`src/rtl/soft_switch_ctrl.sv`:
```
// soft_switch_ctrl: memory-mapped I/O soft switches for $C000-$C07F.
// Provides keyboard latch/strobe, video mode switches, annunciators,
// speaker toggle, pushbutton reads and optional paddle timers.
// Optional feature macro: SOFT_SWITCH_PADDLE_EN (builds the paddle timers).

`ifdef SOFT_SWITCH_PADDLE_EN
// One paddle countdown timer: loaded on trigger, counts cpu_en ticks to zero.
module soft_switch_pdl_timer #(
    parameter int unsigned CNT_W = 12
) (
    input  logic             Clk,
    input  logic             Reset_n,
    input  logic             i_tick,
    input  logic             i_load,
    input  logic [CNT_W-1:0] i_load_val,
    output logic             o_busy
);

    typedef enum logic {
        PDL_IDLE  = 1'b0,
        PDL_COUNT = 1'b1
    } pdl_state_e;

    pdl_state_e       r_state;
    pdl_state_e       w_state_nxt;
    logic [CNT_W-1:0] r_cnt;
    logic [CNT_W-1:0] w_cnt_nxt;

    // State and counter registers
    always_ff @(posedge Clk or negedge Reset_n) begin
        if (!Reset_n) begin
            r_state <= PDL_IDLE;
            r_cnt   <= '0;
        end else begin
            r_state <= w_state_nxt;
            r_cnt   <= w_cnt_nxt;
        end
    end

    // Next state: a trigger always reloads (retrigger included); a zero load idles
    always_comb begin
        w_state_nxt = r_state;
        w_cnt_nxt   = r_cnt;
        case (r_state)
            PDL_IDLE: begin
                if (i_load && (i_load_val != '0)) begin
                    w_state_nxt = PDL_COUNT;
                    w_cnt_nxt   = i_load_val;
                end
            end
            PDL_COUNT: begin
                if (i_load) begin
                    w_cnt_nxt = i_load_val;
                    if (i_load_val == '0) begin
                        w_state_nxt = PDL_IDLE;
                    end
                end else if (i_tick) begin
                    w_cnt_nxt = r_cnt - CNT_W'(1);
                    if (r_cnt == CNT_W'(1)) begin
                        w_state_nxt = PDL_IDLE;
                    end
                end
            end
            default: begin
                w_state_nxt = PDL_IDLE;
                w_cnt_nxt   = '0;
            end
        endcase
    end

    assign o_busy = (r_state == PDL_COUNT);

endmodule
`endif

module soft_switch_ctrl #(
    parameter int unsigned PDL_SCALE = 11
) (
    input  logic        Clk,
    input  logic        Reset_n,
    input  logic        cpu_en,
    input  logic [15:0] addr,
    input  logic        rw,
    input  logic [6:0]  key_code,
    input  logic        key_valid,
    input  logic [7:0]  paddle0,
    input  logic [7:0]  paddle1,
    input  logic [1:0]  button,
    output logic [7:0]  dout,
    output logic        dout_oe,
    output logic        text_mode,
    output logic        mixed_mode,
    output logic        page2,
    output logic        hires,
    output logic [3:0]  annunciator,
    output logic        speaker,
    output logic        kbd_strobe
);

    logic       w_dec;
    logic [2:0] w_page;
    logic [3:0] w_low;
    logic       w_sw_acc;
    logic       w_ann_acc;
    logic       w_spk_acc;
    logic       w_clr_acc;
    logic       w_busy0;
    logic       w_busy1;

    logic       r_text;
    logic       r_mixed;
    logic       r_page2;
    logic       r_hires;
    logic [3:0] r_ann;
    logic       r_spk;
    logic       r_strobe;
    logic [6:0] r_key;

    assign w_dec     = cpu_en && (addr[15:7] == 9'b1100_0000_0);
    assign w_page    = addr[6:4];
    assign w_low     = addr[3:0];
    assign w_sw_acc  = w_dec && (w_page == 3'd5) && !w_low[3];
    assign w_ann_acc = w_dec && (w_page == 3'd5) &&  w_low[3];
    assign w_spk_acc = w_dec && (w_page == 3'd3);
    assign w_clr_acc = w_dec && (w_page == 3'd1);

    // Soft switches, annunciators, speaker and keyboard latch
    always_ff @(posedge Clk or negedge Reset_n) begin
        if (!Reset_n) begin
            r_text   <= 1'b1;
            r_mixed  <= 1'b0;
            r_page2  <= 1'b0;
            r_hires  <= 1'b0;
            r_ann    <= 4'h0;
            r_spk    <= 1'b0;
            r_strobe <= 1'b0;
            r_key    <= 7'h00;
        end else begin
            if (w_sw_acc) begin
                case (w_low[2:1])
                    2'd0:    r_text  <= w_low[0];
                    2'd1:    r_mixed <= w_low[0];
                    2'd2:    r_page2 <= w_low[0];
                    default: r_hires <= w_low[0];
                endcase
            end
            if (w_ann_acc) begin
                r_ann[w_low[2:1]] <= w_low[0];
            end
            if (w_spk_acc) begin
                r_spk <= ~r_spk;
            end
            // A new key wins over a coincident strobe clear
            if (key_valid) begin
                r_strobe <= 1'b1;
                r_key    <= key_code;
            end else if (w_clr_acc) begin
                r_strobe <= 1'b0;
            end
        end
    end

`ifdef SOFT_SWITCH_PADDLE_EN
    localparam int unsigned CNT_W = 12;

    logic             w_pdl_acc;
    logic [CNT_W-1:0] w_load0;
    logic [CNT_W-1:0] w_load1;

    assign w_pdl_acc = w_dec && (w_page == 3'd7);
    assign w_load0   = CNT_W'(paddle0) * CNT_W'(PDL_SCALE);
    assign w_load1   = CNT_W'(paddle1) * CNT_W'(PDL_SCALE);

    soft_switch_pdl_timer #(.CNT_W(CNT_W)) u_pdl0 (
        .Clk        (Clk),
        .Reset_n    (Reset_n),
        .i_tick     (cpu_en),
        .i_load     (w_pdl_acc),
        .i_load_val (w_load0),
        .o_busy     (w_busy0)
    );

    soft_switch_pdl_timer #(.CNT_W(CNT_W)) u_pdl1 (
        .Clk        (Clk),
        .Reset_n    (Reset_n),
        .i_tick     (cpu_en),
        .i_load     (w_pdl_acc),
        .i_load_val (w_load1),
        .o_busy     (w_busy1)
    );
`else
    logic w_unused_pdl;

    assign w_busy0      = 1'b0;
    assign w_busy1      = 1'b0;
    assign w_unused_pdl = ^{paddle0, paddle1};
`endif

    // Combinational read mux; reflects state before the ending edge
    always_comb begin
        dout    = 8'h00;
        dout_oe = 1'b0;
        if (w_dec && rw) begin
            case (w_page)
                3'd0, 3'd1: begin
                    dout    = {r_strobe, r_key};
                    dout_oe = 1'b1;
                end
                3'd6: begin
                    case (w_low)
                        4'h1: begin
                            dout    = {button[0], 7'b0};
                            dout_oe = 1'b1;
                        end
                        4'h2: begin
                            dout    = {button[1], 7'b0};
                            dout_oe = 1'b1;
                        end
                        4'h4: begin
                            dout    = {w_busy0, 7'b0};
                            dout_oe = 1'b1;
                        end
                        4'h5: begin
                            dout    = {w_busy1, 7'b0};
                            dout_oe = 1'b1;
                        end
                        default: begin
                            dout    = 8'h00;
                            dout_oe = 1'b0;
                        end
                    endcase
                end
                default: begin
                    dout    = 8'h00;
                    dout_oe = 1'b0;
                end
            endcase
        end
    end

    assign text_mode   = r_text;
    assign mixed_mode  = r_mixed;
    assign page2       = r_page2;
    assign hires       = r_hires;
    assign annunciator = r_ann;
    assign speaker     = r_spk;
    assign kbd_strobe  = r_strobe;

endmodule

```
`config.mk`:
```
export PLATFORM = ihp-sg13g2
export DESIGN_NAME = soft_switch_ctrl
export DESIGN_NICKNAME = d
export VERILOG_FILES = /design/src/rtl/soft_switch_ctrl.sv
export SDC_FILE = /design/constraint.sdc
export NUM_CORES = 1
export LEC_CHECK = 0
export BUFFER_PORTS_ARGS = -buffer_cell sg13g2_buf_2
export CORE_ASPECT_RATIO = 1.4
export CORE_MARGIN = 20
export CORE_UTILIZATION = 30
export DETAILED_ROUTE_END_ITERATION = 8
export GPL_TIMING_DRIVEN = 0
export SLEW_MARGIN = 20
export SYNTH_ARGS = -nofsm -noshare
export SYNTH_HDL_FRONTEND = slang
export SYNTH_SLANG_ARGS = --single-unit
```
`constraint.sdc`:
```
create_clock -name Clk -period 1.2 [get_ports Clk]
set_clock_uncertainty 0.1 [all_clocks]
set_input_delay 0.18 -clock Clk [delete_from_list [all_inputs] [get_ports Clk]]
set_output_delay 0.18 -clock Clk [all_outputs]
set_load 0.02 [all_outputs]
```
Word level (Yosys, flattened, before mapping). Index checks and enable logic that the tools add are counted.

Register bits after elaboration: 17. Bits of input ports: 46. Output and inout bits: 19. Word-level logic and storage cells: 53.

Order comparisons: 2. Eq/ne operators: 11. Muxes and demuxes: 11. Bitwise logic cells: 2. Reduce and logical (&&, ||, !) cells: 19.

Operators by type and width (number): $pmux 8 s2 (2); $eq 9x9->1 const B (1); $eq 4x3->1 const B (2); $logic_and 1x1->1 (8); $mux 8 (1); $reduce_and 2->1 (4); $eq 3x3->1 const B (2); $mux 1 (5); $bwmux 4 (1); $eq 4x1->1 const B (1); $eq 4x2->1 const B (1); $reduce_or 4->1 (1); $eq 3x1->1 const B (1); $eq 3x2->1 const B (1); $logic_not 3->1 (1); $lt 2x3->1 const B (1); $reduce_or 3->1 (1); $demux 1 s2 (1); $eq 2x1->1 const B (1); $eq 2x2->1 const B (1); $ge 2x1->1 const B (1); $logic_not 2->1 (1); $not 1->1 (2); $pmux 1 s2 (1); other kinds (3) (3).

Depth between registers and ports, before layout. Gate-level depths: netlist of run 1.

Depth after elaboration: 5. Gate-level depth with buffers: 5.

Worst setup path before layout of run 1. OpenSTA, ideal clock, no wires.

Path type: input to output. Start point: input addr[13]. End point: output dout[0]. Arrival time: 904 ps. Setup slack: 16 ps. Cell stages on the path: 5. Path buffers: 1. Cells stage by stage: or4_1 -> nor2_2 -> and4_1 -> buf_2 -> and2_1.

Word-level cells in the longest chain between the ends: 4.

RTL lines: start, declared (RTL line 82) `input logic [15:0] addr,`; $eq 9x9->1 (RTL line 119) `assign w_dec = cpu_en && (addr[15:7] == 9'b1100_0000_0);`; $logic_and 1x1->1 (RTL line 119); $logic_and 1x1->1 (RTL line 203) `if (w_dec && rw) begin`; $mux 8 (RTL line 203); end, declared (RTL line 89) `output logic [7:0] dout,`.

Every way passes these cells.

Worst setup path after layout of run 1.
Start point: input addr[13]. End point: output dout[1].

Same word-level chain as after synthesis.

==> summary.txt, run 1 <==
GRT
  – Remaining Overflow, GRT: 0
  – Total routing resource utilization after global routing: under 10%
  – Initial antenna violation count: 0
  – Wire length of the first global-routing pass: about 5.8 mm
  – Global-route Metal4 utilization: 0%
  – Via count of the first global-routing pass: 864
  – Busiest layer in global routing: Metal2
  – GR Metal2 Demand/Resource: about an eighth
  – Metal3 Track Usage GR: under 10%
  – Pin count of the biggest net entering global routing: 9

Clock tree
  – Post-CTS Hold Buffers: 0
  – Clock Pin Slew Worst Setup and Hold Paths: ~0.04 ns
  – Buffers from clock root to sink, at most: 2
  – Inserted Clock Buffers: 5
  – Clock root buffer: sg13g2_buf_4
  – Clock sink count: 17
  – CTS H-Tree Depth: 2
  – CTS tree: done
  – Clock Latency Late Sink: approximately 0.18 ns

Detailed routing
  – Detailed-routed wire length on Metal3: 1.53 mm
  – Final routed DRC violation total: 0
  – Final routed wire length divided by cell count: between 20 and 30 um
  – Count of TritonRoute iterations in the first routing pass: 4
  – Post-route antenna net violation count: 0
  – Post-Route WL: 3.85 mm
  – Metal4 wirelength from detailed routing: around 47 um
  – Vias per inst: approximately 5.3
  – Iteration-0 DRC Markers: 33
  – Wire length the detailed router placed on Metal2: between 2 and 2.5 mm
  – Vias post-DR: just under 800

Finish
  – Area growth from synthesis to layout: 39.8%
  – Layout net count: ~200
  – Share of post-route cells with drive strength above 1: roughly 37%
  – Sequential cell area: between 800 and 900 um^2
  – Final cell area excluding filler cells: around 2300 um^2
  – ANT cells: 0
  – Footprint of the multi-input gates: ~730 um^2
  – Layout filler cell count: between 300 and 400

Synthesis
  – Flop and latch count out of synthesis: 17
  – Number of distinct library cells after synthesis: 22
  – Area leader, netlist: sg13g2_dfrbpq_1
  – Part of the Yosys area used for sequential elements: between 50% and 60%
  – Per-instance average area after synthesis: around 18 um^2
  – Share of the synthesized area in the top cell type: roughly half
  – Number of cells produced by synthesis: 89
  – Synth Warn #: 1
  – Largest cells by area after synthesis: sg13g2_dfrbpq_1 52%, sg13g2_mux2_1 17%, sg13g2_nand2_1 5.4%
  – Synthesized netlist net count: around 140
  – Netlist Area Pre-Place: ~1600 um^2

Timing
  – Total Neg Setup Slack: -0.428 ns
  – Highest achievable clock rate: between 700 and 800 MHz
  – Total of endpoints with negative setup slack in the final report: 9
  – Hold Worst Slack: just under 0.08 ns
  – Share of the cycle needed by the critical path after routing: 105%
  – Max-fanout violation count: 0
  – Final max-slew violation count: 0
  – Number of hold violations in the final report: 0
  – Relative slew slack: roughly 84%
  – Min Tclk post-route: ~1.3 ns
  – Crit path setup slack, layout: -0.0605 ns
  – Worst Max-Slew Pin Slew: between 0.4 and 0.5 ns
  – Setup repair after global routing missed its margin: true

Power
  – Final Total Pwr: roughly 1.2 mW
  – LEAKAGE: approximately 190 nW
  – Total power divided by cell area: 520 nW/um^2
  – VDD IR max: around 2700 uV

Critical path
  – Critical Path AT: slightly below 1 ns
  – Path type of the worst setup path: primary input to output pin
  – Worst Path Max Fanout: 7
  – Slack of the worst reg-to-reg path: around 0.67 ns
  – Required time reported for the critical path endpoint: 0.92 ns
  – CP startpoint kind: primary input
  – Sort of element at the end of the critical path: output pin

Floorplan
  – Die H: 127 um
  – Horizontal extent of the die: just over 100 um
  – DIE AREA: 12900 um^2
  – Top-level port count: 65
  – Initial Utilization: 31.6%
  – Inserted tap cell count: 0
  – Row count: 22
  – Floorplan core area: slightly above 5000 um^2

Min path
  – Hold Path Class: primary input to async pin

Outcome
  – Outcome: finished with violations
  – Violations in the final reports: negative setup slack

Flow run
  – Max-cap check violation count: 0

Placement
  – Setup slack after placement: -0.191 ns
  – I/O Buffers: 47
  – RePlAce Congestion: approximately 0.55
  – DP HPWL: 3.24 mm
  – Area after detailed placement: about 2100 um^2
-- worst paths after layout --
kind / to / depth (start not counted) / startpoint
hold / removal: r_key[5] / 1 / Reset_n
max in group asynchronous: r_key[4] / 2 / Reset_n
setup reg to reg: kbd_strobe / 1 / kbd_strobe
setup / recovery: dout[1] / 7 / addr[13]
hold reg to reg: speaker / 1 / speaker
min in group Clk: r_key[6] / 2 / key_code[6]
-- per-layer routing --
layer,vias up,part of all wire [%]
Metal4,0,1.2
Metal1,441,-
Metal2,334,59
Metal5,-,0
Metal3,13,40
-- logic make-up (layout without fill, tap and decap cells) --
family / after synthesis / count (layout) / share of synthesized area (%)
AO/OA/AOI/OAI: 4 / 4 / 2.47
multiplexers: 15 / 15 / 16.9
AND/OR/NAND/NOR: 43 / 43 / 24.2
XOR/XNOR: 2 / 2 / 1.80
flip-flops: 17 / 17 / 51.6
buffers and inverters: 8 / 69 / 3.15
-- cell type report --
class | count | share of cell area, %
clock inverter | 3 | 0.723
inverter | 5 | 1.21
buffer | 3 | 1.69
multi-input combinational | 64 | 32.6
timing repair buffer | 53 | 23.7
clock buffer | 5 | 3.22
sequential | 17 | 36.9
-- synthesized netlist by cell type --
library cell / count
sg13g2_mux2_1: 15
sg13g2_nor4_1: 6
sg13g2_buf_1: 2
sg13g2_nor2_1: 5
sg13g2_nand2_1: 12
sg13g2_a21oi_1: 2
sg13g2_dfrbpq_1: 17
sg13g2_a21o_1: 1
sg13g2_and2_1: 7
sg13g2_xnor2_1: 2
sg13g2_nor3_1: 1
sg13g2_and4_1: 1
sg13g2_buf_2: 1
sg13g2_nand4_1: 2
sg13g2_nand3b_1: 1
sg13g2_or4_1: 1
sg13g2_o21ai_1: 1
sg13g2_nand3_1: 2
sg13g2_nand2b_1: 3
sg13g2_nor2_2: 1
sg13g2_inv_1: 5
sg13g2_or2_1: 1
-- state kept, by name, indices dropped and copies added, names as in the netlist --
signal and flops:
mixed_mode 1, kbd_strobe 1, r_key 7, hires 1, speaker 1, page2 1
text_mode 1, annunciator 4
-- repair_timing --
item	4_1_cts	5_1_grt
setup buffers	2	1
gates cloned	0	0
gates resized for setup	4	4
pin swaps	4	3
setup endpoints to repair	9	9
-- worst max-delay path, cell delays in order --
cell and delay, ns:
sg13g2_buf_8 0.06, sg13g2_or4_1 0.23, sg13g2_nor2_2 0.08, sg13g2_and4_1 0.16
sg13g2_buf_8 0.09, sg13g2_and2_1 0.10, sg13g2_buf_8 0.08
-- metrics by stage --
step           utilization [%]  cells
5_1_grt                   44.2    150
6_report                  44.2    150
3_3_place_gp              40.0    136
3_5_place_dp              40.4    139
4_1_cts                   43.3    149
2_1_floorplan                -     89
-- power breakdown --
part / switching [mW] / internal (mW) / total (mW)
sequential: 0.00736 / 0.781 / 0.788
combinational: 0.0400 / 0.0533 / 0.0933
clock: 0.132 / 0.160 / 0.293
-- cell usage in the layout, fill, tap and decap left out, drive strengths merged --
| master | instances |
|---|---|
| nor4 | 6 |
| nand3 | 2 |
| o21ai | 1 |
| nand2 | 12 |
| a21o | 1 |
| nand3b | 1 |
| mux2 | 15 |
| dfrbpq | 17 |
| or2 | 1 |
| a21oi | 2 |
| xnor2 | 2 |
| nand4 | 2 |
| and2 | 7 |
| nand2b | 3 |
| or4 | 1 |
| nor3 | 1 |
| and4 | 1 |
| buf | 61 |
| inv | 8 |
| nor2 | 6 |
No activity file was read; power rests on OpenSTA's default activity.
==> run 2, diff against run 1 <==
CELL_PAD_IN_SITES_DETAIL_PLACEMENT = 0   (was default)
CELL_PAD_IN_SITES_GLOBAL_PLACEMENT = 2   (was default)
CORE_UTILIZATION = 25   (was 30)
PLACE_DENSITY_LB_ADDON = 0.1   (was default)
SKIP_LAST_GASP = 1   (was default)
==> summary.txt, run 2 (synthesized netlist as in run 1, its figures left out) <==
Outcome
  – Outcome: finished with violations (unchanged)
  – Violations in the final reports: negative setup slack (unchanged)

Timing
  – Min Tclk post-route: 1.24 ns (was 1.26 ns)
  – Setup repair after global routing missed its margin: true (unchanged)
  – Highest achievable clock rate: 804 MHz (was 793 MHz)
  – Total of endpoints with negative setup slack in the final report: 8 (was 9)
  – Max-fanout violation count: 0 (unchanged)
  – Hold Worst Slack: 0.0783 ns (was 0.0795 ns)
  – Share of the cycle needed by the critical path after routing: 104% (was 105%)
  – Worst Max-Slew Pin Slew: 0.451 ns (was 0.402 ns)
  – Number of hold violations in the final report: 0 (unchanged)
  – Crit path setup slack, layout: -0.0431 ns (was -0.0605 ns)
  – Final max-slew violation count: 0 (unchanged)
  – Total Neg Setup Slack: -0.274 ns (was -0.428 ns)
  – Relative slew slack: 82.0% (was 84.0%)

GRT
  – Wire length of the first global-routing pass: 5.75 mm (was 5.79 mm)
  – Pin count of the biggest net entering global routing: 9 (unchanged)
  – Total routing resource utilization after global routing: 3.92% (was 4.38%)
  – Remaining Overflow, GRT: 0 (unchanged)
  – Initial antenna violation count: 0 (unchanged)
  – Via count of the first global-routing pass: 896 (was 864)

Clock tree
  – CTS tree: done (unchanged)
  – Buffers from clock root to sink, at most: 2 (unchanged)
  – Clock root buffer: sg13g2_buf_4 (unchanged)
  – Clock sink count: 17 (unchanged)
  – Post-CTS Hold Buffers: 0 (unchanged)
  – CTS H-Tree Depth: 2 (unchanged)
  – Clock Pin Slew Worst Setup and Hold Paths: 0.04 ns (about the same)
  – Clock Latency Late Sink: 0.18 ns (about the same)
  – Inserted Clock Buffers: 5 (unchanged)

Critical path
  – Worst Path Max Fanout: 7 (unchanged)
  – CP startpoint kind: primary input (unchanged)
  – Required time reported for the critical path endpoint: 0.92 ns (about the same)
  – Worst flop-to-flop path endpoint: r_key[3] (was kbd_strobe)
  – Slack of the worst reg-to-reg path: 0.68 ns (was 0.67 ns)
  – Path depth of the worst reg2reg path: 1 (unchanged)
  – Startpoint of the worst-slack reg-to-reg timing path: r_key[3] (was kbd_strobe)
  – Path type of the worst setup path: primary input to output pin (unchanged)
  – Sort of element at the end of the critical path: output pin (unchanged)
  – Critical Path AT: 0.96 ns (was 0.98 ns)

Min path
  – Hold Path Class: primary input to async pin (unchanged)

Placement
  – DP HPWL: 3.25 mm (was 3.24 mm)
  – Post-Place Cells: 139 (unchanged)
  – I/O Buffers: 47 (unchanged)
  – RePlAce Congestion: 0.533 (was 0.551)

Power
  – VDD IR max: 1250 uV (was 2670 uV)
  – Clock power share: 25.6% (was 24.9%)
  – Switching Fraction: 15.9% (was 15.3%)
  – Combinational fraction of design power: 7.8% (was 7.9%)
  – Switching power of the nets: 189 uW (was 180 uW)
  – Total power divided by cell area: 520 nW/um^2 (about the same)
  – LEAKAGE: 250 nW (was 188 nW)
  – Sequential share of power: 66.6% (was 67.1%)
  – Internal power: 994 uW (was 995 uW)
  – Final Total Pwr: 1.18 mW (was 1.17 mW)

Detailed routing
  – Count of TritonRoute iterations in the first routing pass: 4 (unchanged)
  – Iteration-0 DRC Markers: 34 (was 33)
  – Post-route antenna net violation count: 0 (unchanged)
  – Final routed wire length divided by cell count: 26.7 um (was 25.7 um)
  – Vias per inst: 5.13 (was 5.25)
  – Final routed DRC violation total: 0 (unchanged)
  – Vias post-DR: 765 (was 788)
  – Post-Route WL: 3.97 mm (was 3.85 mm)

Floorplan
  – Floorplan core area: 6140 um^2 (was 5110 um^2)
  – Die H: 135 um (was 127 um)
  – Initial Utilization: 26.3% (was 31.6%)
  – Inserted tap cell count: 0 (unchanged)
  – Top-level port count: 65 (unchanged)
  – Row count: 24 (was 22)
  – Horizontal extent of the die: 108 um (was 102 um)
  – DIE AREA: 14600 um^2 (was 12900 um^2)

Finish
  – Layout filler cell count: 426 (was 333)
  – Most frequent cells in the layout: 42 x sg13g2_buf_2, 17 x sg13g2_dfrbpq_1, 15 x sg13g2_mux2_1 (was 43 x sg13g2_buf_2, 17 x sg13g2_dfrbpq_1, 15 x sg13g2_mux2_1)
  – Area growth from synthesis to layout: 40.8% (was 39.8%)
  – Max reg flops: 7 (unchanged)
  – ANT cells: 0 (unchanged)
  – Most frequent standard cell in the layout excluding fill and tap cells: sg13g2_buf_2 (unchanged)
  – Finished Core Util: 37.0% (was 44.2%)
  – Post-layout instance count excluding filler cells: 149 (was 150)
  – Largest reg by FF count: r_key (unchanged)
  – Share of post-route cells with drive strength above 1: 37.6% (was 37.3%)
  – Layout net count: 194 (was 195)

Flow run
  – Max-cap check violation count: 0 (unchanged)
## run 2: cell types whose count changed in the layout (fill, tap and decap cells not counted), sizes merged
cell,change
buf,-1
## run 2: worst max-delay path by stage
stage	from	to	slack, ns	cells after the start
2_1_floorplan	addr[13]	dout[0]	0.02	5
6_report	addr[13]	dout[1]	-0.04	7
3_5_place_dp	addr[13]	dout[1]	-0.21	7
3_3_place_gp	addr[13]	dout[3]	-0.20	7
4_1_cts	addr[9]	dout[1]	-0.07	7
5_1_grt	addr[13]	dout[1]	-0.1	7
## run 2: cell type report
type / instances / area [um^2] / area share, %
clock buffer: 5 / 72.6 / 3.19
timing repair buffer: 52 / 552 / 24.3
inverter: 5 / 27.2 / 1.20
clock inverter: 3 / 16.3 / 0.718
sequential: 17 / 833 / 36.6
buffer: 3 / 38.1 / 1.68
multi-input combinational: 64 / 735 / 32.3
## run 2: layer usage
metal	routed length, um	global-route usage, %	vias up
Metal1	-	-	439
Metal2	1990	8.77	326
Metal3	1980	7.04	0
Metal4	0	0	0
Metal5	0	0	-
## run 2: worst max-delay path, stage by stage
cell and delay (ns):
sg13g2_buf_8 0.06, sg13g2_or4_1 0.22, sg13g2_nor2_2 0.07, sg13g2_and4_1 0.16
sg13g2_buf_8 0.09, sg13g2_and2_1 0.10, sg13g2_buf_8 0.08
## run 2: repair_timing
item,CTS,global route
endpoints found under the setup margin,9,9
gates resized for setup,7,3
setup buffers,2,0
pin swaps,7,2
## run 2: power groups by stage
stage	Sequential [mW]	Clock [mW]	Combinational, mW
2_1_floorplan	0.794	0	0.0365
3_3_place_gp	0.795	0	0.0834
3_5_place_dp	0.795	0	0.0868
4_1_cts	0.787	0.311	0.0911
5_1_grt	0.788	0.343	0.102
6_report	0.787	0.302	0.0925
## run 2: stage by stage
| step | setup WS [ns] | instance area, um^2 |
|---|---|---|
| floorplan | 0.0164 | 1610 |
| global placement | -0.205 | 2040 |
| detailed placement | -0.212 | 2060 |
| CTS | -0.0693 | 2240 |
| global route | -0.0997 | 2270 |
| finish | -0.0431 | 2270 |
